This run uses the ASAP7 PDK with modified .lib files. The gates' delay, capacitance and power values were changed, so the results differ from those of the original ASAP7. The other PDK files (.lef, .gds, wire RC) are unchanged.

**config.mk**
```make
export PLATFORM = asap7
export DESIGN_NAME = prince_fwd_rounds
export DESIGN_NICKNAME = d
export VERILOG_FILES = /design/src/rtl/prince_fwd_rounds.sv
export SDC_FILE = /design/constraint.sdc
export NUM_CORES = 1
export LEC_CHECK = 0
export ABC_CLOCK_PERIOD_IN_PS = 145
export BC_NLDM_LIB_FILES = /design/modified/asap7sc7p5t_AO_RVT_FF_nldm_211120.lib /design/modified/asap7sc7p5t_INVBUF_RVT_FF_nldm_220122.lib /design/modified/asap7sc7p5t_OA_RVT_FF_nldm_211120.lib /design/modified/asap7sc7p5t_SIMPLE_RVT_FF_nldm_211120.lib /design/modified/asap7sc7p5t_SEQ_RVT_FF_nldm_220123.lib
export BUFFER_PORTS_ARGS = -buffer_cell BUFx2_ASAP7_75t_R
export CAP_MARGIN = 15
export CORE_ASPECT_RATIO = 0.9
export CORE_MARGIN = 2.5
export CORE_UTILIZATION = 30
export CORNER = BC
export CTS_BUF_LIST = BUFx4_ASAP7_75t_R BUFx8_ASAP7_75t_R
export CTS_CLUSTER_DIAMETER = 40
export DETAILED_ROUTE_END_ITERATION = 6
export GPL_ROUTABILITY_DRIVEN = 0
export PLACE_DENSITY = 0.56
export SYNTH_ARGS = -nofsm -noshare
export SYNTH_HDL_FRONTEND = slang
export SYNTH_SLANG_ARGS = --single-unit
```
**constraint.sdc**
```tcl
# times in ps, capacitances in fF
create_clock -name clk -period 145 [get_ports clk]
set_clock_uncertainty 5 [all_clocks]
set_input_delay 29 -clock clk [delete_from_list [all_inputs] [get_ports clk]]
set_output_delay 29 -clock clk [all_outputs]
set_load 0.5 [all_outputs]
```
**src/rtl/prince_fwd_rounds.sv**
```systemverilog
`default_nettype none
// +----------------------------------------------------------------------------+
// | prince_fwd_rounds                                                          |
// | Iterative PRINCE forward half: rounds 1..NROUNDS on a 64-bit state, one    |
// | round (S, M', ShiftRows, ^RC_i, ^k1) per clock with valid/ready handshake. |
// | Revision: 1.0                                                              |
// +----------------------------------------------------------------------------+
module prince_fwd_rounds #(
  parameter int NROUNDS = 5,
  parameter int CW      = 3
) (
  input  logic        clk,
  input  logic        rst_n,
  input  logic        in_valid,
  output logic        in_ready,
  input  logic [63:0] in_data,
  input  logic [63:0] in_k1,
  output logic        out_valid,
  input  logic        out_ready,
  output logic [63:0] out_data
);

  typedef enum logic [1:0] {
    IDLE = 2'd0,
    RUN  = 2'd1,
    DONE = 2'd2
  } fsm_t;

  localparam logic [CW-1:0] C_LAST_RND = CW'(NROUNDS);
  localparam logic [CW-1:0] C_ONE      = CW'(1);

  localparam logic [63:0] C_RC1 = 64'h13198a2e03707344;
  localparam logic [63:0] C_RC2 = 64'ha4093822299f31d0;
  localparam logic [63:0] C_RC3 = 64'h082efa98ec4e6c89;
  localparam logic [63:0] C_RC4 = 64'h452821e638d01377;
  localparam logic [63:0] C_RC5 = 64'hbe5466cf34e90c6c;

  fsm_t          fsm_q, fsm_d;
  logic [CW-1:0] cnt_q, cnt_d;
  logic [63:0]   st_q, st_d;
  logic [63:0]   key_q, key_d;
  logic          out_valid_q, out_valid_d;

  logic [63:0]   w_sb;
  logic [63:0]   w_mp;
  logic [63:0]   w_sr;
  logic [63:0]   w_rc;
  logic [63:0]   w_rnd;

  function automatic logic [3:0] sbox(input logic [3:0] x);
    logic [3:0] y;
    case (x)
      4'h0: y = 4'hB;
      4'h1: y = 4'hF;
      4'h2: y = 4'h3;
      4'h3: y = 4'h2;
      4'h4: y = 4'hA;
      4'h5: y = 4'hC;
      4'h6: y = 4'h9;
      4'h7: y = 4'h1;
      4'h8: y = 4'h6;
      4'h9: y = 4'h7;
      4'hA: y = 4'h8;
      4'hB: y = 4'h0;
      4'hC: y = 4'hE;
      4'hD: y = 4'h5;
      4'hE: y = 4'hD;
      default: y = 4'h4;
    endcase
    return y;
  endfunction

  // S-layer: nibble n lives at bits [63-4n -: 4], nibble 0 is the MSB nibble.
  for (genvar n = 0; n < 16; n++) begin : g_sbox
    assign w_sb[63-4*n -: 4] = sbox(st_q[63-4*n -: 4]);
  end

  // M'-layer as diag(M0^, M1^, M1^, M0^) on 16-bit chunks. Each output bit is the
  // column parity of its chunk with the single masked-out term cancelled again.
  for (genvar c = 0; c < 4; c++) begin : g_mp_chunk
    localparam int SEL = ((c == 0) || (c == 3)) ? 0 : 1;
    logic [3:0] w_par;
    assign w_par = w_sb[63-16*c -: 4] ^ w_sb[59-16*c -: 4] ^
                   w_sb[55-16*c -: 4] ^ w_sb[51-16*c -: 4];
    for (genvar j = 0; j < 4; j++) begin : g_mp_nib
      for (genvar i = 0; i < 4; i++) begin : g_mp_bit
        localparam int K = (i - j - SEL + 8) % 4;
        assign w_mp[63-4*(4*c+j)-i] = w_par[3-i] ^ w_sb[63-4*(4*c+K)-i];
      end
    end
  end

  // ShiftRows permutation P[i] is 5*i mod 16.
  for (genvar i = 0; i < 16; i++) begin : g_shift_rows
    assign w_sr[63-4*i -: 4] = w_mp[63-4*((5*i)%16) -: 4];
  end

  always_comb begin
    w_rc = 64'h0;
    case (int'(cnt_q))
      1:       w_rc = C_RC1;
      2:       w_rc = C_RC2;
      3:       w_rc = C_RC3;
      4:       w_rc = C_RC4;
      5:       w_rc = C_RC5;
      default: w_rc = 64'h0;
    endcase
  end

  assign w_rnd = w_sr ^ w_rc ^ key_q;

  assign in_ready  = (fsm_q == IDLE) | ((fsm_q == DONE) & out_ready);
  assign out_valid = out_valid_q;
  assign out_data  = st_q;

  always_comb begin
    fsm_d       = fsm_q;
    cnt_d       = cnt_q;
    st_d        = st_q;
    key_d       = key_q;
    out_valid_d = out_valid_q;
    case (fsm_q)
      IDLE: begin
        if (in_valid) begin
          st_d  = in_data;
          key_d = in_k1;
          cnt_d = C_ONE;
          fsm_d = RUN;
        end
      end
      RUN: begin
        st_d = w_rnd;
        if (cnt_q == C_LAST_RND) begin
          fsm_d       = DONE;
          out_valid_d = 1'b1;
        end else begin
          cnt_d = cnt_q + C_ONE;
        end
      end
      DONE: begin
        if (out_ready) begin
          out_valid_d = 1'b0;
          // Handoff and next load share the same edge to keep NROUNDS+1 throughput.
          if (in_valid) begin
            st_d  = in_data;
            key_d = in_k1;
            cnt_d = C_ONE;
            fsm_d = RUN;
          end else begin
            fsm_d = IDLE;
          end
        end
      end
      default: begin
        fsm_d       = IDLE;
        out_valid_d = 1'b0;
      end
    endcase
  end

  always_ff @(posedge clk or negedge rst_n) begin
    if (!rst_n) begin
      fsm_q       <= IDLE;
      cnt_q       <= '0;
      st_q        <= '0;
      key_q       <= '0;
      out_valid_q <= 1'b0;
    end else begin
      fsm_q       <= fsm_d;
      cnt_q       <= cnt_d;
      st_q        <= st_d;
      key_q       <= key_d;
      out_valid_q <= out_valid_d;
    end
  end

endmodule
`default_nettype wire

```
**asap7_excerpts/config.mk**
```make
# Some lines of asap7/config.mk
# The design's config.mk overrides what is set with ?=.
export DONT_USE_CELLS          = *x1p*_ASAP7* *xp*_ASAP7*
export DONT_USE_CELLS          += SDF* ICG*
export IO_PLACER_H             ?= M4
export IO_PLACER_V             ?= M5
export MIN_ROUTING_LAYER       ?= M2
export MIN_CLK_ROUTING_LAYER   ?= M4
export MAX_ROUTING_LAYER       ?= M7
```
**asap7_excerpts/tech.lef**
```lef
# Some lines of asap7/lef/asap7_tech_1x_201209.lef
LAYER M2
  TYPE ROUTING ;
  DIRECTION HORIZONTAL ;
  WIDTH 0.018 ;
  PITCH 0.045 0.036 ;
END M2
LAYER M3
  TYPE ROUTING ;
  DIRECTION VERTICAL ;
  PITCH 0.036 ;
  WIDTH 0.018 ;
END M3
LAYER M4
  TYPE ROUTING ;
  DIRECTION HORIZONTAL ;
  PITCH 0.048 ;
  WIDTH 0.024 ;
END M4
LAYER M5
  TYPE ROUTING ;
  DIRECTION VERTICAL ;
  PITCH 0.048 ;
  WIDTH 0.024 ;
END M5
LAYER M6
  TYPE ROUTING ;
  DIRECTION HORIZONTAL ;
  PITCH 0.064 ;
  WIDTH 0.032 ;
END M6
LAYER M7
  TYPE ROUTING ;
  DIRECTION VERTICAL ;
  PITCH 0.064 ;
  WIDTH 0.032 ;
  TYPE ROUTING ;
  DIRECTION VERTICAL ;
END M7
# Some lines of asap7/lef/asap7sc7p5t_28_R_1x_220121a.lef
SITE asap7sc7p5t
  CLASS CORE ;
  SIZE 0.054 BY 0.270 ;
END asap7sc7p5t
```
**asap7_excerpts/setRC.tcl**
```tcl
# Some lines of asap7/setRC.tcl
# Resistance in kohm and capacitance in fF, per um of wire. Final timing uses extracted values instead.
set_layer_rc -layer M2 -resistance 4.62311E-02 -capacitance 1.84542E-01
set_layer_rc -layer M3 -resistance 3.63251E-02 -capacitance 1.53955E-01
set_layer_rc -layer M4 -resistance 2.03083E-02 -capacitance 1.89434E-01
set_layer_rc -layer M5 -resistance 1.93005E-02 -capacitance 1.71593E-01
set_layer_rc -layer M6 -resistance 1.18619E-02 -capacitance 1.76146E-01
set_layer_rc -layer M7 -resistance 1.25311E-02 -capacitance 1.47030E-01
set_wire_rc -signal -resistance 3.23151E-02 -capacitance 1.73323E-01
set_wire_rc -clock -resistance 5.13971E-02 -capacitance 1.44549E-01
```
**asap7_excerpts/modified/cells.lib**
```liberty
/* Modified .lib (not the original ASAP7 values) */
/* Excerpt of the modified library that the flow read. Cells: for some kinds of gate, the type with
   the most total area after synthesis (run 1). Some cells of the worst setup path after synthesis
   (run 1) are included. Delay tables are given for some arcs of that path, cut to the rows and
   columns near its slews and loads. Where several tables fit an arc's edges, the slowest sets its
   delay; tables that set no delay on this path are left out. The other tables are samples, cut to
   their first index points. Units and nominal conditions, the same in each file, are given once.
   Everything else is left out. */
/* /design/modified/asap7sc7p5t_AO_RVT_FF_nldm_211120.lib (modified) */
library (asap7sc7p5t_AO_RVT_FF_nldm_211120) {
  delay_model : table_lookup;
  capacitive_load_unit (1,ff);
  leakage_power_unit : "1pW";
  time_unit : "1ps";
  voltage_unit : "1V";
  nom_voltage : 0.77;
  lu_table_template (delay_template_7x7_x1) {
    variable_1 : input_net_transition;
    variable_2 : total_output_net_capacitance;
  }
  cell (AO221x1_ASAP7_75t_R) {
    area : 0.1458;
    leakage_power () {
      value : 44.2514;
    }
    pin (Y) {
      direction : output;
      function : "(A1 * A2) + (B1 * B2) + (C)";
      timing () {
        related_pin : "B1";
        timing_sense : positive_unate;
        timing_type : combinational;
        when : "(A1 * !A2 * B2 * !C)";
        cell_rise (delay_template_7x7_x1) {
          index_1 ("5, 10, 20");
          index_2 ("0.72, 1.44");
          values ( \
            "16.4312, 18.9584", \
            "17.7426, 20.2616", \
            "20.4654, 22.9769" \
          );
        }
      }
    }
    pin (A1) {
      direction : input;
      capacitance : 0.61879;
    }
    pin (A2) {
      direction : input;
      capacitance : 0.57845;
    }
    pin (B1) {
      direction : input;
      capacitance : 0.673113;
    }
    pin (B2) {
      direction : input;
      capacitance : 0.634351;
    }
    pin (C) {
      direction : input;
      capacitance : 0.630606;
    }
  }
}
/* /design/modified/asap7sc7p5t_INVBUF_RVT_FF_nldm_220122.lib (modified) */
library (asap7sc7p5t_INVBUF_RVT_FF_nldm_211120) {
  lu_table_template (delay_template_7x7_x1) {
    variable_1 : input_net_transition;
    variable_2 : total_output_net_capacitance;
  }
  cell (BUFx2_ASAP7_75t_R) {
    area : 0.0729;
    leakage_power () {
      value : 38.2706;
    }
    pin (Y) {
      direction : output;
      function : "A";
      timing () {
        related_pin : "A";
        timing_sense : positive_unate;
        timing_type : combinational;
        cell_rise (delay_template_7x7_x1) {
          index_1 ("5, 10, 20");
          index_2 ("1.44, 2.88");
          values ( \
            "7.6998, 9.08748", \
            "8.625, 10.0091", \
            "10.2646, 11.6401" \
          );
        }
      }
    }
    pin (A) {
      direction : input;
      capacitance : 0.588583;
    }
  }
  cell (INVx2_ASAP7_75t_R) {
    area : 0.05832;
    leakage_power () {
      value : 28.7023;
    }
    pin (Y) {
      direction : output;
      function : "!A";
    }
    pin (A) {
      direction : input;
      capacitance : 1.38647;
    }
  }
  cell (INVx3_ASAP7_75t_R) {
    area : 0.0729;
    pin (Y) {
      direction : output;
      function : "!A";
      timing () {
        related_pin : "A";
        timing_sense : negative_unate;
        timing_type : combinational;
        cell_fall (delay_template_7x7_x1) {
          index_1 ("20, 40");
          index_2 ("1.44, 2.88, 5.76");
          values ( \
            "5.0893, 6.91911, 9.7183", \
            "6.31462, 8.71634, 12.4848" \
          );
        }
      }
    }
    pin (A) {
      direction : input;
      capacitance : 2.05742;
    }
  }
}
/* /design/modified/asap7sc7p5t_OA_RVT_FF_nldm_211120.lib (modified) */
library (asap7sc7p5t_OA_RVT_FF_nldm_211120) {
  lu_table_template (delay_template_7x7_x1) {
    variable_1 : input_net_transition;
    variable_2 : total_output_net_capacitance;
  }
  cell (OA211x2_ASAP7_75t_R) {
    area : 0.11664;
    leakage_power () {
      value : 78.0077;
    }
    pin (Y) {
      direction : output;
      function : "(A1 * B * C) + (A2 * B * C)";
      timing () {
        related_pin : "C";
        timing_sense : positive_unate;
        timing_type : combinational;
        when : "(A1 * A2 * B)";
        cell_fall (delay_template_7x7_x1) {
          index_1 ("10, 20");
          index_2 ("1.44, 2.88");
          values ( \
            "19.7827, 21.7959", \
            "22.0464, 24.063" \
          );
        }
      }
    }
    pin (A1) {
      direction : input;
      capacitance : 0.627753;
    }
    pin (A2) {
      direction : input;
      capacitance : 0.661686;
    }
    pin (B) {
      direction : input;
      capacitance : 0.50694;
    }
    pin (C) {
      direction : input;
      capacitance : 0.518823;
    }
  }
}
/* /design/modified/asap7sc7p5t_SIMPLE_RVT_FF_nldm_211120.lib (modified) */
library (asap7sc7p5t_SIMPLE_RVT_FF_nldm_250407) {
  lu_table_template (delay_template_7x7) {
    variable_1 : input_net_transition;
    variable_2 : total_output_net_capacitance;
  }
  power_lut_template (power_template_7x7) {
    variable_1 : input_transition_time;
    variable_2 : total_output_net_capacitance;
  }
  cell (AND3x1_ASAP7_75t_R) {
    area : 0.08748;
    cell_leakage_power : 52.2307;
    leakage_power () {
      value : 52.2307;
    }
    pin (Y) {
      direction : output;
      function : "(A * B * C)";
      timing () {
        related_pin : "A";
        timing_sense : positive_unate;
        timing_type : combinational;
        cell_rise (delay_template_7x7) {
          index_1 ("5, 10");
          index_2 ("0.72, 1.44");
          values ( \
            "15.8741, 18.454", \
            "17.1396, 19.7052" \
          );
        }
      }
    }
    pin (A) {
      direction : input;
      capacitance : 0.777453;
    }
    pin (B) {
      direction : input;
      capacitance : 0.728812;
    }
    pin (C) {
      direction : input;
      capacitance : 0.768046;
    }
  }
  cell (NAND2x1_ASAP7_75t_R) {
    area : 0.08748;
    cell_leakage_power : 60.6089;
    leakage_power () {
      value : 60.6089;
    }
    pin (Y) {
      direction : output;
      function : "(!A) + (!B)";
      timing () {
        related_pin : "A";
        timing_sense : negative_unate;
        timing_type : combinational;
        cell_rise (delay_template_7x7) {
          index_1 ("5, 10");
          index_2 ("0.72, 1.44");
          values ( \
            "5.27336, 6.6349", \
            "6.38791, 7.75758" \
          );
        }
      }
    }
    pin (A) {
      direction : input;
      capacitance : 1.0574;
    }
    pin (B) {
      direction : input;
      capacitance : 1.05894;
    }
  }
  cell (NOR2x1_ASAP7_75t_R) {
    area : 0.08748;
    cell_leakage_power : 22.4777;
    leakage_power () {
      value : 22.4777;
    }
    pin (Y) {
      direction : output;
      function : "(!A * !B)";
      timing () {
        related_pin : "A";
        timing_sense : negative_unate;
        timing_type : combinational;
        cell_rise (delay_template_7x7) {
          index_1 ("5, 10, 20");
          index_2 ("0.72, 1.44, 2.88");
          values ( \
            "3.98137, 5.08985, 7.25789", \
            "4.69651, 5.84037, 8.01925", \
            "5.61784, 6.98163, 9.40273" \
          );
        }
      }
      internal_power () {
        related_pin : "B";
        rise_power (power_template_7x7) {
          index_1 ("5, 10");
          index_2 ("0.72, 1.44");
          values ( \
            "0.961582, 0.983804", \
            "0.936875, 0.955304" \
          );
        }
      }
    }
    pin (A) {
      direction : input;
      capacitance : 1.24196;
    }
    pin (B) {
      direction : input;
      capacitance : 1.25878;
    }
  }
  cell (OR3x1_ASAP7_75t_R) {
    area : 0.08748;
    cell_leakage_power : 53.877;
    leakage_power () {
      value : 53.877;
    }
    pin (Y) {
      direction : output;
      function : "(A) + (B) + (C)";
      timing () {
        related_pin : "A";
        timing_sense : positive_unate;
        timing_type : combinational;
        cell_fall (delay_template_7x7) {
          index_1 ("5, 10, 20");
          index_2 ("1.44, 2.88, 5.76");
          values ( \
            "18.5072, 22.3349, 28.9823", \
            "19.6069, 23.4405, 30.0918", \
            "22.1685, 26.0023, 32.6564" \
          );
        }
      }
    }
    pin (A) {
      direction : input;
      capacitance : 0.627547;
    }
    pin (B) {
      direction : input;
      capacitance : 0.58866;
    }
    pin (C) {
      direction : input;
      capacitance : 0.620417;
    }
  }
  cell (TIEHIx1_ASAP7_75t_R) {
    area : 0.04374;
    cell_leakage_power : 0.423775;
    leakage_power () {
      value : 0.423775;
    }
    pin (H) {
      direction : output;
      function : "1";
    }
  }
  cell (XNOR2x2_ASAP7_75t_R) {
    area : 0.16038;
    cell_leakage_power : 101.881;
    leakage_power () {
      value : 101.881;
    }
    pin (Y) {
      direction : output;
      function : "(A * B) + (!A * !B)";
      internal_power () {
        related_pin : "B";
        rise_power (power_template_7x7) {
          index_1 ("5, 10");
          index_2 ("1.44, 2.88, 5.76");
          values ( \
            "2.52408, 2.56392, 2.59772", \
            "2.49997, 2.53742, 2.57329" \
          );
        }
      }
    }
    pin (A) {
      direction : input;
      capacitance : 1.13635;
    }
    pin (B) {
      direction : input;
      capacitance : 1.06506;
    }
  }
  cell (XOR2x2_ASAP7_75t_R) {
    area : 0.16038;
    pin (Y) {
      direction : output;
      function : "(A * !B) + (!A * B)";
      timing () {
        related_pin : "B";
        timing_sense : non_unate;
        timing_type : combinational;
        cell_rise (delay_template_7x7) {
          index_1 ("10, 20, 40");
          index_2 ("1.44, 2.88");
          values ( \
            "15.2353, 16.8107", \
            "17.0114, 18.5854", \
            "19.6687, 21.2357" \
          );
        }
      }
    }
    pin (A) {
      direction : input;
      capacitance : 1.04562;
    }
    pin (B) {
      direction : input;
      capacitance : 1.13583;
    }
  }
}
/* /design/modified/asap7sc7p5t_SEQ_RVT_FF_nldm_220123.lib (modified) */
library (asap7sc7p5t_SEQ_RVT_FF_nldm_220123) {
  lu_table_template (delay_template_7x7) {
    variable_1 : input_net_transition;
    variable_2 : total_output_net_capacitance;
  }
  power_lut_template (passive_power_template_7x1) {
    variable_1 : input_transition_time;
  }
  cell (DFFASRHQNx1_ASAP7_75t_R) {
    area : 0.37908;
    leakage_power () {
      value : 78.1751;
    }
    pin (QN) {
      direction : output;
      function : "IQN";
      timing () {
        related_pin : "CLK";
        timing_sense : non_unate;
        timing_type : rising_edge;
        cell_rise (delay_template_7x7) {
          index_1 ("5, 10");
          index_2 ("5.76, 11.52, 23.04");
          values ( \
            "41.9875, 54.3348, 77.4225", \
            "43.132, 55.507, 78.5453" \
          );
        }
      }
    }
    pin (CLK) {
      direction : input;
      capacitance : 0.427679;
      internal_power () {
        when : "(!D * !RESETN * !SETN * !QN)";
        rise_power (passive_power_template_7x1) {
          index_1 ("5, 10");
          values ( \
            "0.398055, 0.392295" \
          );
        }
      }
    }
    pin (D) {
      direction : input;
      capacitance : 0.529915;
    }
    pin (RESETN) {
      direction : input;
      capacitance : 0.682473;
    }
    pin (SETN) {
      direction : input;
      capacitance : 0.989791;
    }
    ff (IQN,IQNN) {
      clear : "!SETN";
      clocked_on : "CLK";
      next_state : "!D";
      preset : "!RESETN";
    }
  }
}
```
(results with the modified .lib)
# Word level (Yosys, flattened, before mapping)
# Memories as Yosys holds them, arrays and structs flattened.
# Index checks and enable logic that the tools add are counted.
# word_totals
reg_bits,134
romBits,1024
inputBits,132
mem_count,16
# op_classes
add_sub_neg,1
n_eq_ne,11
muxes,19
bitwise_logic,81
reduce_logical,8
# mem_list
name,words,word_bits,read_ports,rd_clocked_by_memory_dff,wr,line,source
(no name shown),16,4,1,0,0,52,case (x)
(no name shown),16,4,1,0,0,52,
(no name shown),16,4,1,0,0,52,
(no name shown),16,4,1,0,0,52,
(no name shown),16,4,1,0,0,52,
(no name shown),16,4,1,0,0,52,
10 more memories,--,--,--,--,--,--,
# ops
cell,n
$pmux W64 S5,1
$mux W64,4
$pmux W64 S3,1
$pmux W64 S2,1
$xor A64 B64 Y64,2
$xor A1 B1 Y1,64
$xor A4 B4 Y4,12
$mux W3,3
$pmux W3 S3,1
$reduce_and A3 Y1,3
$ne A2 B2 Y1 const B,4
$eq A3 B2 Y1 const B,2
$eq A3 B3 Y1 const B,2
$mux W2,3
$pmux W2 S3,1
$reduce_and A2 Y1,2
$add A3 B1 Y3 const B,1
$eq A3 B1 Y1 const B,1
$mux W1,3
$pmux W1 S3,1
$reduce_bool A3 Y1,1
$eq A2 B1 Y1 const B,1
$eq A2 B2 Y1 const B,1
$logic_not A2 Y1,1
4 further kinds,4

# Logic depth before layout (Yosys ltp)
# Gate-level depths: netlist (run 1).
# An unclocked memory read counts as a cell.
# logic_depth
word_depth,8
ltp_mapped,9

# Worst setup path after synthesis (run 1)
# Ideal clock, no wire load.
# synth_path
kind,register to register
start,"reg st_q[57], in the netlist out_data[57]"
end,"reg st_q[20], in the netlist out_data[20]"
t_arrival_ps,150.0
slack_ps,-21.1
stages_incl_launch_ff,8
path_buffers,0
synth_period_minus_slack_ps,166.1
cell_sequence,DFFASRHQNx1 INVx3 OA211x2 OR3x1 XOR2x2 XOR2x2 XNOR2x1 AO221x1
# synth_between
elab_chain_cells,8
# synth_rtl
item,line,source
from (decl),40,"logic [63:0] st_q, st_d;"
from (signal assigned),171,st_q <= st_d;
$mem_v2 Z16 W4 (*),--,
$xor A4 B4 Y4 (2 in series),83,assign w_par = w_sb[63-16*c -: 4] ^ w_sb[59-16*c -: 4] ^
$xor A4 B4 Y4,84,w_sb[55-16*c -: 4] ^ w_sb[51-16*c -: 4];
$xor A1 B1 Y1 (*),88,assign w_mp[63-4*(4*c+j)-i] = w_par[3-i] ^ w_sb[63-4*(4*c+K)-i];
$xor A64 B64 Y64 (*) (2 in series),110,assign w_rnd = w_sr ^ w_rc ^ key_q;
$pmux W64 S3 (*),122,case (fsm_q)
# Every way passes the cells marked *; elsewhere a longest branch is shown, timed or not.
# A chain may end at the register's enable or synchronous reset.

# Final worst setup path (run 1)
# layout_path
start,"reg st_q[7], in the netlist out_data[7]"
end,"reg st_q[24], in the netlist out_data[24]"
# layout_between
elab_chain_cells,7
# layout_rtl
item,line
$mem_v2 Z16 W4 (*),--
$xor A4 B4 Y4,83
$xor A4 B4 Y4,84
$xor A1 B1 Y1 (*),88
$xor A64 B64 Y64 (*) (2 in series),110
$pmux W64 S3 (*),122
# Marks and branches as above.

# Use of the excerpt's cells after synthesis (run 1)
# synth_cells_by_type
lib_cell,n,total_area_um2
DFFASRHQNx1,134,50.797
XNOR2x2,136,21.812
NOR2x1,134,11.722
AO221x1,62,9.040
XOR2x2,49,7.859
OA211x2,33,3.849
INVx2,48,2.799
BUFx2,34,2.479
OR3x1,21,1.837
AND3x1,18,1.575
NAND2x1,18,1.575
INVx3,15,1.094
TIEHIx1,1,0.044
types not in the excerpt (20),250,28.956
total,953,145.436

# Worst setup path after synthesis (run 1), arc by arc
# Ideal clock, no wire load.
# synth_path_start
kind,register to register
launch_clk_at_ps,0.0
# synth_path_arcs
lib_cell,arc,edges,in_slew_ps,load_fF,cell_delay_ps
DFFASRHQNx1,CLK->QN,rise->rise,0.0,5.88,41.1
INVx3,A->Y,rise->fall,33.4,3.20,8.5
OA211x2,C->Y,fall->fall,10.5,0.63,18.8
OR3x1,A->Y,fall->fall,6.3,2.26,21.0
XOR2x2,B->Y,fall->rise,14.4,2.09,16.7
XOR2x2,A->Y,rise->rise,6.6,5.16,18.1
XNOR2x1,A->Y,rise->rise,11.8,0.67,9.6
AO221x1,B1->Y,rise->rise,6.8,0.53,16.2
# synth_capture
t_arrival_ps,150.0
t_required_ps,128.9
slack_ps,-21.1

(results with the modified .lib)
==> metrics.csv, run 1 <==
stage,metric,value,unit
min_path,worst hold start,in_k1[12],
setup_path,terminus of the critical flop-to-flop path,out_data[24],
timing,final setup vio count,63,
global_route,M4 global-route usage,3.88,%
detailed_routing,wire per inst,2.67,um
setup_path,WP data required,158,ps
yosys,"FFs w/ async S/R, synth",100,%
detailed_routing,vias,12000,
status,failing checks,negative setup slack,
floorplan,Core ar.,475,um2
floorplan,IO Pins,198,
detailed_routing,Routed Antenna Nets,0,
yosys,"top cells by area, synth","DFFASRHQNx1, XNOR2x2, NOR2x1, AO221x1, AO21x1",
yosys,Syn Std Cell Area,145,um2
setup_path,"Largest stage delay, worst path",29,ps
cts,CTS root buffer,BUFx8,
min_path,Hold Crit Endpoint,key_q[12],
timing,RSZ-0062 raised after global routing,true,
timing,max_slew headroom,73.0,%
finish,Layout area overhead,41.8,%
detailed_routing,M2 Wirelength,1800,um
setup_path,worst reg2reg path depth,9,
placed_design,dpl hpwl,3990,um
finish,fin area,206,um2
yosys,sequential area share after synthesis,34.9,%
run,max cap viols,0,
finish,fillers,2339,
setup_path,CP Cell Sequence,BUFx3 > NAND2x1 > OA211x2 > OR3x1 > BUFx3 > XOR2x2 > XNOR2x2 > XNOR2x1 > AO221x1,
yosys,Netlist cell types,33,
timing,Setup WS post-layout,-17.2,ps
timing,"Slew Viols, Final",0,
setup_path,Crit Path Class,flop to flop,
global_route,vias in the first global route,10800,
detailed_routing,first-pass detailed-route iteration total,4,
global_route,gr busiest metal,M2,
timing,final worst path period share,112,%
floorplan,Initial Utilization,30.6,%
detailed_routing,vias per inst,6.72,
placed_design,placed instance area,194,um2
timing,Setup TNS,-668,ps
cts,Clock transition at path regs,9,ps
finish,Reg area,50.8,um2
min_path,WHS Path Cells,2,
floorplan,die area,730,um2
finish,Diodes inserted,0,
setup_path,crit-path leading delay family,XOR/XNOR gates,
timing,Worst Tran Pin Value,86.4,ps
timing,final hold vios,0,
setup_path,CP most frequent cell,BUFx3,
finish,final net count,1756,
detailed_routing,Initial DRC Count,329,
min_path,hold crit path type,input port to flop,
floorplan,row count,76,
yosys,area share of the largest cell type after synthesis,34.9,%
cts,clock insertion delay at the later pin of the skew report,30,ps
detailed_routing,final WL,4780,um
setup_path,Setup crit start kind,flop,
yosys,"count leader, synth",XNOR2x2,
yosys,"area leader, netlist",DFFASRHQNx1,
yosys,Post-synth top cells,"XNOR2x2, DFFASRHQNx1, NOR2x1",
setup_path,"setup slack, reg-to-reg",-17,ps
global_route,GRT M2 Usage,16.9,%
yosys,synth warn,1,
global_route,M3 usage,14.1,%
finish,share of layout cells above drive strength 1,58.7,%
placed_design,IO Port Bufs,197,
global_route,first-pass GRT wire length,6730,um
status,status,finished with violations,
timing,FMAX,6.16,GHz
setup_path,worst-path fanout max,4,
setup_path,Critical Path AT,175,ps
setup_path,reg-to-reg startpoint,out_data[7],
yosys,Gate Count Post-Synth,953,
global_route,GRT Total Usage,7.68,%
setup_path,endpoint class of the critical path,flop,
floorplan,die height,25.9,um
setup_path,CP max stage cell,DFFASRHQNx1,
timing,Hold Slack,4.60,ps
cts,Clock Sinks,134,
setup_path,crit path buf inv count,2,
detailed_routing,M4 routed WL,565,um
cts,H-tree level count,4,
detailed_routing,M3 WL,2130,um
detailed_routing,number of remaining DRC errors,0,
floorplan,Die Width,28.2,um
yosys,Most used DFF post-synth,DFFASRHQNx1,
yosys,post-synthesis register bit count,134,
timing,Final Critical Period,162,ps
global_route,largest net degree at the start of global routing,40,
cts,Max clock buf depth,2,
yosys,synthesized area per cell,0.153,um2
global_route,grt ovf,0,
cts,CTS tree,built,
cts,TritonCTS Buffers,17,
finish,multi-input logic area,86.2,um2
## layout by cell type (no fill, tap or decap), types with 19 or more instances in the layout
master       netlist  routed
BUFx3              6     329
DFFASRHQNx1      134     134
BUFx6f            12      47
AO221x1           62      62
BUFx2             34     197
OA211x2           33      33
XNOR2x1           43      43
INVx3             15      19
AO21x1           101      90
OA21x2            19      19
INVx2             48      49
TIEHIx1            1     134
NOR2x1           134     131
XOR2x2            49      49
OR3x1             21      20
XNOR2x2          136     136
## routing by layer
layer	share of wire [%]	vias to the layer above
M7	0	-
M2	38	6756
M5	5.8	4
M6	0	0
M1	-	4378
M4	12	169
M3	45	717
## timing repair
action	4_1_cts	5_1_grt
hold buffers	0	1
endpoints found under the setup margin	64	84
endpoints found under the hold margin	0	2
pin swaps	95	77
setup buffers	34	39
resized for setup	32	22
## through the flow
stage	setup WS (ps)	utilization [%]	std cells
detailed placement	-15.8	40.9	1690
floorplan	-20.7	-	1086
finish	-17.2	43.4	1789
global route	-20.6	43.4	1789
CTS	-16.4	42.6	1754
global placement	-14.4	40.9	1690
## final cells by class
class | instances | area share (%)
Clock buffer | 21 | 1.68
Clock inverter | 11 | 0.382
Inverter | 71 | 2.23
Multi-Input combinational cell | 692 | 41.8
Sequential cell | 134 | 24.6
Tap cell | 152 | 2.15
Tie cell | 134 | 2.84
Timing Repair Buffer | 574 | 24.3
## worst register-to-register path, stage by stage, from the launching register on
cell and delay (ps):
DFFASRHQNx1 29, BUFx3 10, NAND2x1 5, OA211x2 17
OR3x1 22, BUFx3 10, XOR2x2 14, XNOR2x2 13
XNOR2x1 9, AO221x1 17
## worst max path at each step
stage	startpoint	endpoint	slack [ps]	depth (start not counted)
4_1_cts	out_data[53]	out_data[8]	-16	7
3_3_place_gp	out_data[58]	out_data[20]	-14	8
6_report	out_data[7]	out_data[24]	-17	9
3_5_place_dp	out_data[53]	out_data[60]	-16	7
2_1_floorplan	out_data[57]	out_data[20]	-21	7
5_1_grt	out_data[58]	out_data[20]	-21	9
## state kept, by name, summed over array words and instances (netlist names)
| name | cells |
|---|---|
| cnt_q | 3 |
| fsm_q | 2 |
| key_q | 64 |
| out_data | 64 |
| out_valid | 1 |
## kinds of logic after synthesis
| group | Yosys count | share of synthesized area (%) |
|---|---|---|
| flops | 134 | 34.9 |
| simple gates | 208 | 12.9 |
| buf+inv | 126 | 6.56 |
| compound gates | 256 | 20.0 |
| other cells | 1 | 0.0301 |
| xor+xnor | 228 | 25.6 |
Power of run 1 is left out: the tool's default activity adds up to more than one toggle a clock period on the data nets, which glitch-free logic cannot reach.
==> run 2, diff against run 1 <==
--- a/config.mk
+++ b/config.mk
@@ -11,2 +11,4 @@
 export CAP_MARGIN = 15
+export CELL_PAD_IN_SITES_DETAIL_PLACEMENT = 1
+export CELL_PAD_IN_SITES_GLOBAL_PLACEMENT = 1
 export CORE_ASPECT_RATIO = 0.9
@@ -19,3 +21,4 @@
 export GPL_ROUTABILITY_DRIVEN = 0
-export PLACE_DENSITY = 0.56
+export PLACE_DENSITY = 0.65
+export RECOVER_POWER = 100
 export SYNTH_ARGS = -nofsm -noshare
--- a/constraint.sdc
+++ b/constraint.sdc
@@ -5,2 +5,2 @@
 set_output_delay 29 -clock clk [all_outputs]
-set_load 0.5 [all_outputs]
+set_load 1 [all_outputs]
(results with the modified .lib)
==> run 2 against run 1 <==
  * The flow still finishes with violations (negative setup slack)
  * Die area did not move
  * Flip-flop and latch count did not move
  * Critical path type unchanged
  * Largest cell class unchanged
  * Critical path depth fell by 2
==> metrics.csv, run 2 (same netlist as run 1, synthesis figures left out) <==
stage,metric,value,unit,change
setup_path,Critical Path AT,177,ps,+2 ps
timing,final setup vio count,79,,+25%
floorplan,row count,76,,unchanged
timing,final worst path period share,113,%,+1.0 points
cts,CTS root buffer,BUFx8,,
status,failing checks,negative setup slack,,
detailed_routing,vias,11800,,-1.8%
global_route,vias in the first global route,11100,,+3.1%
floorplan,Core ar.,475,um2,unchanged
placed_design,Placed Cells,1687,,-0.18%
timing,Setup WS post-layout,-18.7,ps,-1.50 ps
detailed_routing,wire per inst,2.81,um,+5.3%
timing,FMAX,6.11,GHz,-0.92%
global_route,GRT Total Usage,8.04,%,+0.36 points
timing,Final Critical Period,164,ps,+1.50 ps
status,status,finished with violations,,
setup_path,worst-path fanout max,3,,-1
detailed_routing,first-pass detailed-route iteration total,4,,unchanged
finish,Layout area overhead,40.2,%,
cts,Max clock buf depth,2,,unchanged
floorplan,Initial Utilization,30.6,%,unchanged
setup_path,Setup crit start kind,flop,,
setup_path,WP data required,158,ps,about the same
global_route,first-pass GRT wire length,7050,um,+4.8%
timing,Worst Tran Pin Value,82.6,ps,-3.87 ps
detailed_routing,Routed Antenna Nets,0,,unchanged
cts,clock insertion delay at the later pin of the skew report,31,ps,about the same
finish,final net count,1735,,-1.2%
detailed_routing,final WL,4970,um,+4.1%
finish,share of layout cells above drive strength 1,57.5,%,-1.2 points
cts,Clock transition at path regs,9,ps,about the same
run,max cap viols,0,,unchanged
timing,RSZ-0062 raised after global routing,true,,
detailed_routing,Initial DRC Count,329,,unchanged
timing,max_slew headroom,74.2,%,+1.2 points
cts,Clock Sinks,134,,unchanged
global_route,grt ovf,0,,unchanged
floorplan,IO Pins,198,,unchanged
finish,Diodes inserted,0,,unchanged
timing,final hold vios,0,,unchanged
min_path,hold crit path type,input port to flop,,
floorplan,Die Width,28.2,um,unchanged
floorplan,die area,730,um2,unchanged
floorplan,die height,25.9,um,unchanged
finish,"most common cell after layout, fill and taps aside",BUFx3,,
setup_path,Crit Path Class,flop to flop,,
detailed_routing,vias per inst,6.68,,-0.65%
setup_path,endpoint class of the critical path,flop,,
placed_design,IO Port Bufs,197,,unchanged
cts,H-tree level count,4,,unchanged
finish,most frequent cells in the layout,"BUFx3, BUFx2, XNOR2x2",,
global_route,largest net degree at the start of global routing,48,,+20%
finish,"Cell Count, Final, Fillers Out",1768,,-1.2%
cts,TritonCTS Buffers,17,,unchanged
timing,"Slew Viols, Final",0,,unchanged
timing,Hold Slack,4.02,ps,-0.573 ps
cts,CTS tree,built,,
placed_design,dpl hpwl,4170,um,+4.7%
finish,fillers,3022,,+29%
detailed_routing,number of remaining DRC errors,0,,unchanged
[run 2: cell count changes in the layout (fill, tap and decap cells not counted), sizes merged]
cell	previous run	this run
INV	82	83
BUF	595	573
[run 2: final cells by class]
class	count	area [um2]	share of cell area, %
clock buffers	20	3.35	1.65
clock inverters	12	0.831	0.408
inverters	71	4.42	2.17
multi-input cells	692	86.5	42.4
flip-flops and latches	134	50.8	24.9
well taps	152	4.43	2.17
tie cells	134	5.86	2.88
repair buffers	553	47.7	23.4
[run 2: per-layer routing]
| metal | track usage (%) | wire length, um |
|---|---|---|
| M3 | 15.0 | 2220 |
| M6 | 0 | 0 |
| M4 | 3.86 | 557 |
| M2 | 17.3 | 1890 |
| M5 | 3.44 | 304 |
| M7 | 0 | 0 |
[run 2: worst max-delay path: stages, from the launching register on]
cell	delay, ps
DFFASRHQNx1	38
INVx3	6
OA211x2	18
OR3x1	23
XOR2x2	17
XOR2x2	18
XNOR2x1	10
AO221x1	16
[run 2: metrics by stage]
step / TNS (ps) / utilization (%) / instance area, um2 / setup slack (ps)
after floorplan: -426 / - / 152 / -21.4
final: -883 / 42.9 / 204 / -18.7
after detailed placement: -661 / 40.7 / 194 / -17.1
after global routing: -1137 / 42.9 / 204 / -22.5
after global placement: -608 / 40.7 / 194 / -14.8
after CTS: -690 / 42.7 / 203 / -16.0
[run 2: path summary, 6_finish.rpt]
| kind | from | endpoint | slack [ps] | depth (start not counted) |
|---|---|---|---|---|
| setup / recovery | out_data[57] | out_data[60] | -19 | 7 |
| hold / removal | in_k1[53] | key_q[53] | 4 | 2 |
| setup reg to reg | out_data[57] | out_data[60] | -19 | 7 |
| hold reg to reg | out_valid | out_valid | 34 | 2 |
| max in group asynchronous | rst_n | key_q[19] | 74 | 3 |
| min in group asynchronous | rst_n | out_data[34] | 6 | 2 |
[run 2: timing repair]
action	4_1_cts	5_1_grt
setup buffers	39	12
hold endpoints to repair	12	0
endpoints found under the setup margin	65	91
resized for setup	41	19
pin swaps	81	66
hold buffers	1	0
Power of run 2 is left out for the same reason.
==> run 3, diff against run 2 <==
Settings changed: HOLD_SLACK_MARGIN from default to 15.0.
(results with the modified .lib)
==> run 3 against run 2 <==
  * The run still ends with negative setup slack unresolved
  * Fmax shrank 1.4%
  * Critical path depth shrank 3
  * Final area grew 9.0%
  * First-iteration DRC count grew 4.9%
  * Cell count grew 14%
  * Flip-flop and latch count is the same
==> metrics.csv, run 3 (same netlist as run 1, synthesis figures left out) <==
stage,metric,value,unit,change
finish,fin area,222,um2,+9.0%
cts,clock insertion delay at the later pin of the skew report,30,ps,about the same
setup_path,Crit Path Class,flop to flop,,
placed_design,IO Port Bufs,197,,unchanged
setup_path,Critical Path AT,178,ps,+2 ps
status,failing checks,negative setup slack,,
cts,H-tree level count,4,,unchanged
timing,"Slew Viols, Final",0,,unchanged
floorplan,Die Width,28.2,um,unchanged
timing,final worst path period share,115,%,+1.6 points
cts,Clock transition at path regs,8,ps,about the same
floorplan,row count,76,,unchanged
timing,Setup WS post-layout,-21.1,ps,-2.37 ps
detailed_routing,Initial DRC Count,345,,+4.9%
min_path,hold crit path type,input port to flop,,
global_route,largest net degree at the start of global routing,48,,unchanged
cts,TritonCTS Buffers,17,,unchanged
global_route,vias in the first global route,12400,,+12%
detailed_routing,wire per inst,2.55,um,-9.4%
detailed_routing,Routed Antenna Nets,0,,unchanged
finish,"most common cell after layout, fill and taps aside",BUFx2,,
setup_path,Setup crit start kind,flop,,
global_route,grt ovf,0,,unchanged
finish,share of layout cells above drive strength 1,63.5,%,+5.9 points
global_route,first-pass GRT wire length,7420,um,+5.3%
setup_path,endpoint class of the critical path,flop,,
detailed_routing,final WL,5140,um,+3.4%
cts,CTS root buffer,BUFx8,,
setup_path,WP data required,157,ps,about the same
cts,Max clock buf depth,2,,unchanged
detailed_routing,first-pass detailed-route iteration total,4,,unchanged
timing,final setup vio count,79,,unchanged
detailed_routing,vias,13100,,+11%
floorplan,die area,730,um2,unchanged
timing,RSZ-0062 raised after global routing,true,,
floorplan,IO Pins,198,,unchanged
timing,FMAX,6.02,GHz,-1.4%
timing,Worst Tran Pin Value,86.2,ps,+3.59 ps
detailed_routing,number of remaining DRC errors,0,,unchanged
run,max cap viols,0,,unchanged
cts,CTS tree,built,,
timing,max_slew headroom,73.1,%,-1.1 points
floorplan,die height,25.9,um,unchanged
finish,final core utilization,46.7,%,+3.9 points
cts,Clock Sinks,134,,unchanged
status,status,finished with violations,,
placed_design,dpl ws,-17.1,ps,unchanged
finish,final net count,1985,,+14%
global_route,GRT Total Usage,8.29,%,+0.26 points
floorplan,Core ar.,475,um2,unchanged
placed_design,placed instance area,194,um2,unchanged
timing,Final Critical Period,166,ps,+2.37 ps
timing,final hold vios,0,,unchanged
placed_design,dpl hpwl,4170,um,unchanged
finish,Diodes inserted,0,,unchanged
finish,Layout area overhead,52.8,%,
setup_path,worst-path fanout max,47,,+44
finish,most frequent cells in the layout,"BUFx2, BUFx3, XNOR2x2",,
floorplan,Initial Utilization,30.6,%,unchanged
detailed_routing,vias per inst,6.47,,-3.1%
[run 3: cell types whose count changed in the layout (fill, tap and decap cells not counted), moves of 3 or more]
cell / previous run / this run
INVx1: 13 / 10
INVx2: 42 / 45
BUFx2: 232 / 473
BUFx3: 278 / 287
[run 3: metal layers]
metal	part of all wire, %	vias up	global-route usage, %	wire length (um)
M1	-	4837	-	-
M2	39	7293	18.4	2010
M3	46	747	16.2	2380
M4	9.4	170	2.94	485
M5	5.1	4	2.95	262
M6	0	2	0	0
M7	0	-	0	0
[run 3: through the flow]
step	TNS, ps	hold slack (ps)	std cells
finish	-913	17.6	2018
global route	-1086	15.3	2018
CTS	-690	15.1	2007
detailed placement	-661	30.8	1687
global placement	-608	30.0	1687
floorplan	-426	11.3	1086
[run 3: repair_timing]
| action | CTS | global route |
|---|---|---|
| setup buffers | 39 | 14 |
| gates resized for setup | 41 | 18 |
| endpoints found under the hold margin | 151 | 0 |
| setup endpoints to repair | 65 | 91 |
| pin swaps | 81 | 66 |
| hold buffers | 249 | 0 |
[run 3: path summary, 6_finish.rpt]
kind | cells after the start | slack [ps] | to | start
setup / recovery | 4 | -21 | out_data[57] | fsm_q[1]
hold / removal | 3 | 18 | out_data[10] | in_data[10]
setup reg to reg | 4 | -21 | out_data[57] | fsm_q[1]
hold reg to reg | 2 | 34 | out_valid | out_valid
max in group asynchronous | 4 | 81 | key_q[21] | rst_n
min in group asynchronous | 4 | 22 | out_data[24] | rst_n
[run 3: layout make-up]
class / count / area, um2
fillers: 3239 / 253
multi-input cells: 692 / 86.4
repair buffers: 803 / 66.1
flip-flops and latches: 134 / 50.8
tie cells: 134 / 5.86
inverters: 71 / 4.46
well taps: 152 / 4.43
clock buffers: 20 / 3.35
clock inverters: 12 / 0.831
[run 3: critical path: stages (launching register included)]
cell         delay [ps]
DFFASRHQNx1          40
AND2x4               18
BUFx3                23
BUFx3                21
AO221x1              23
Power of run 3 is left out for the same reason.
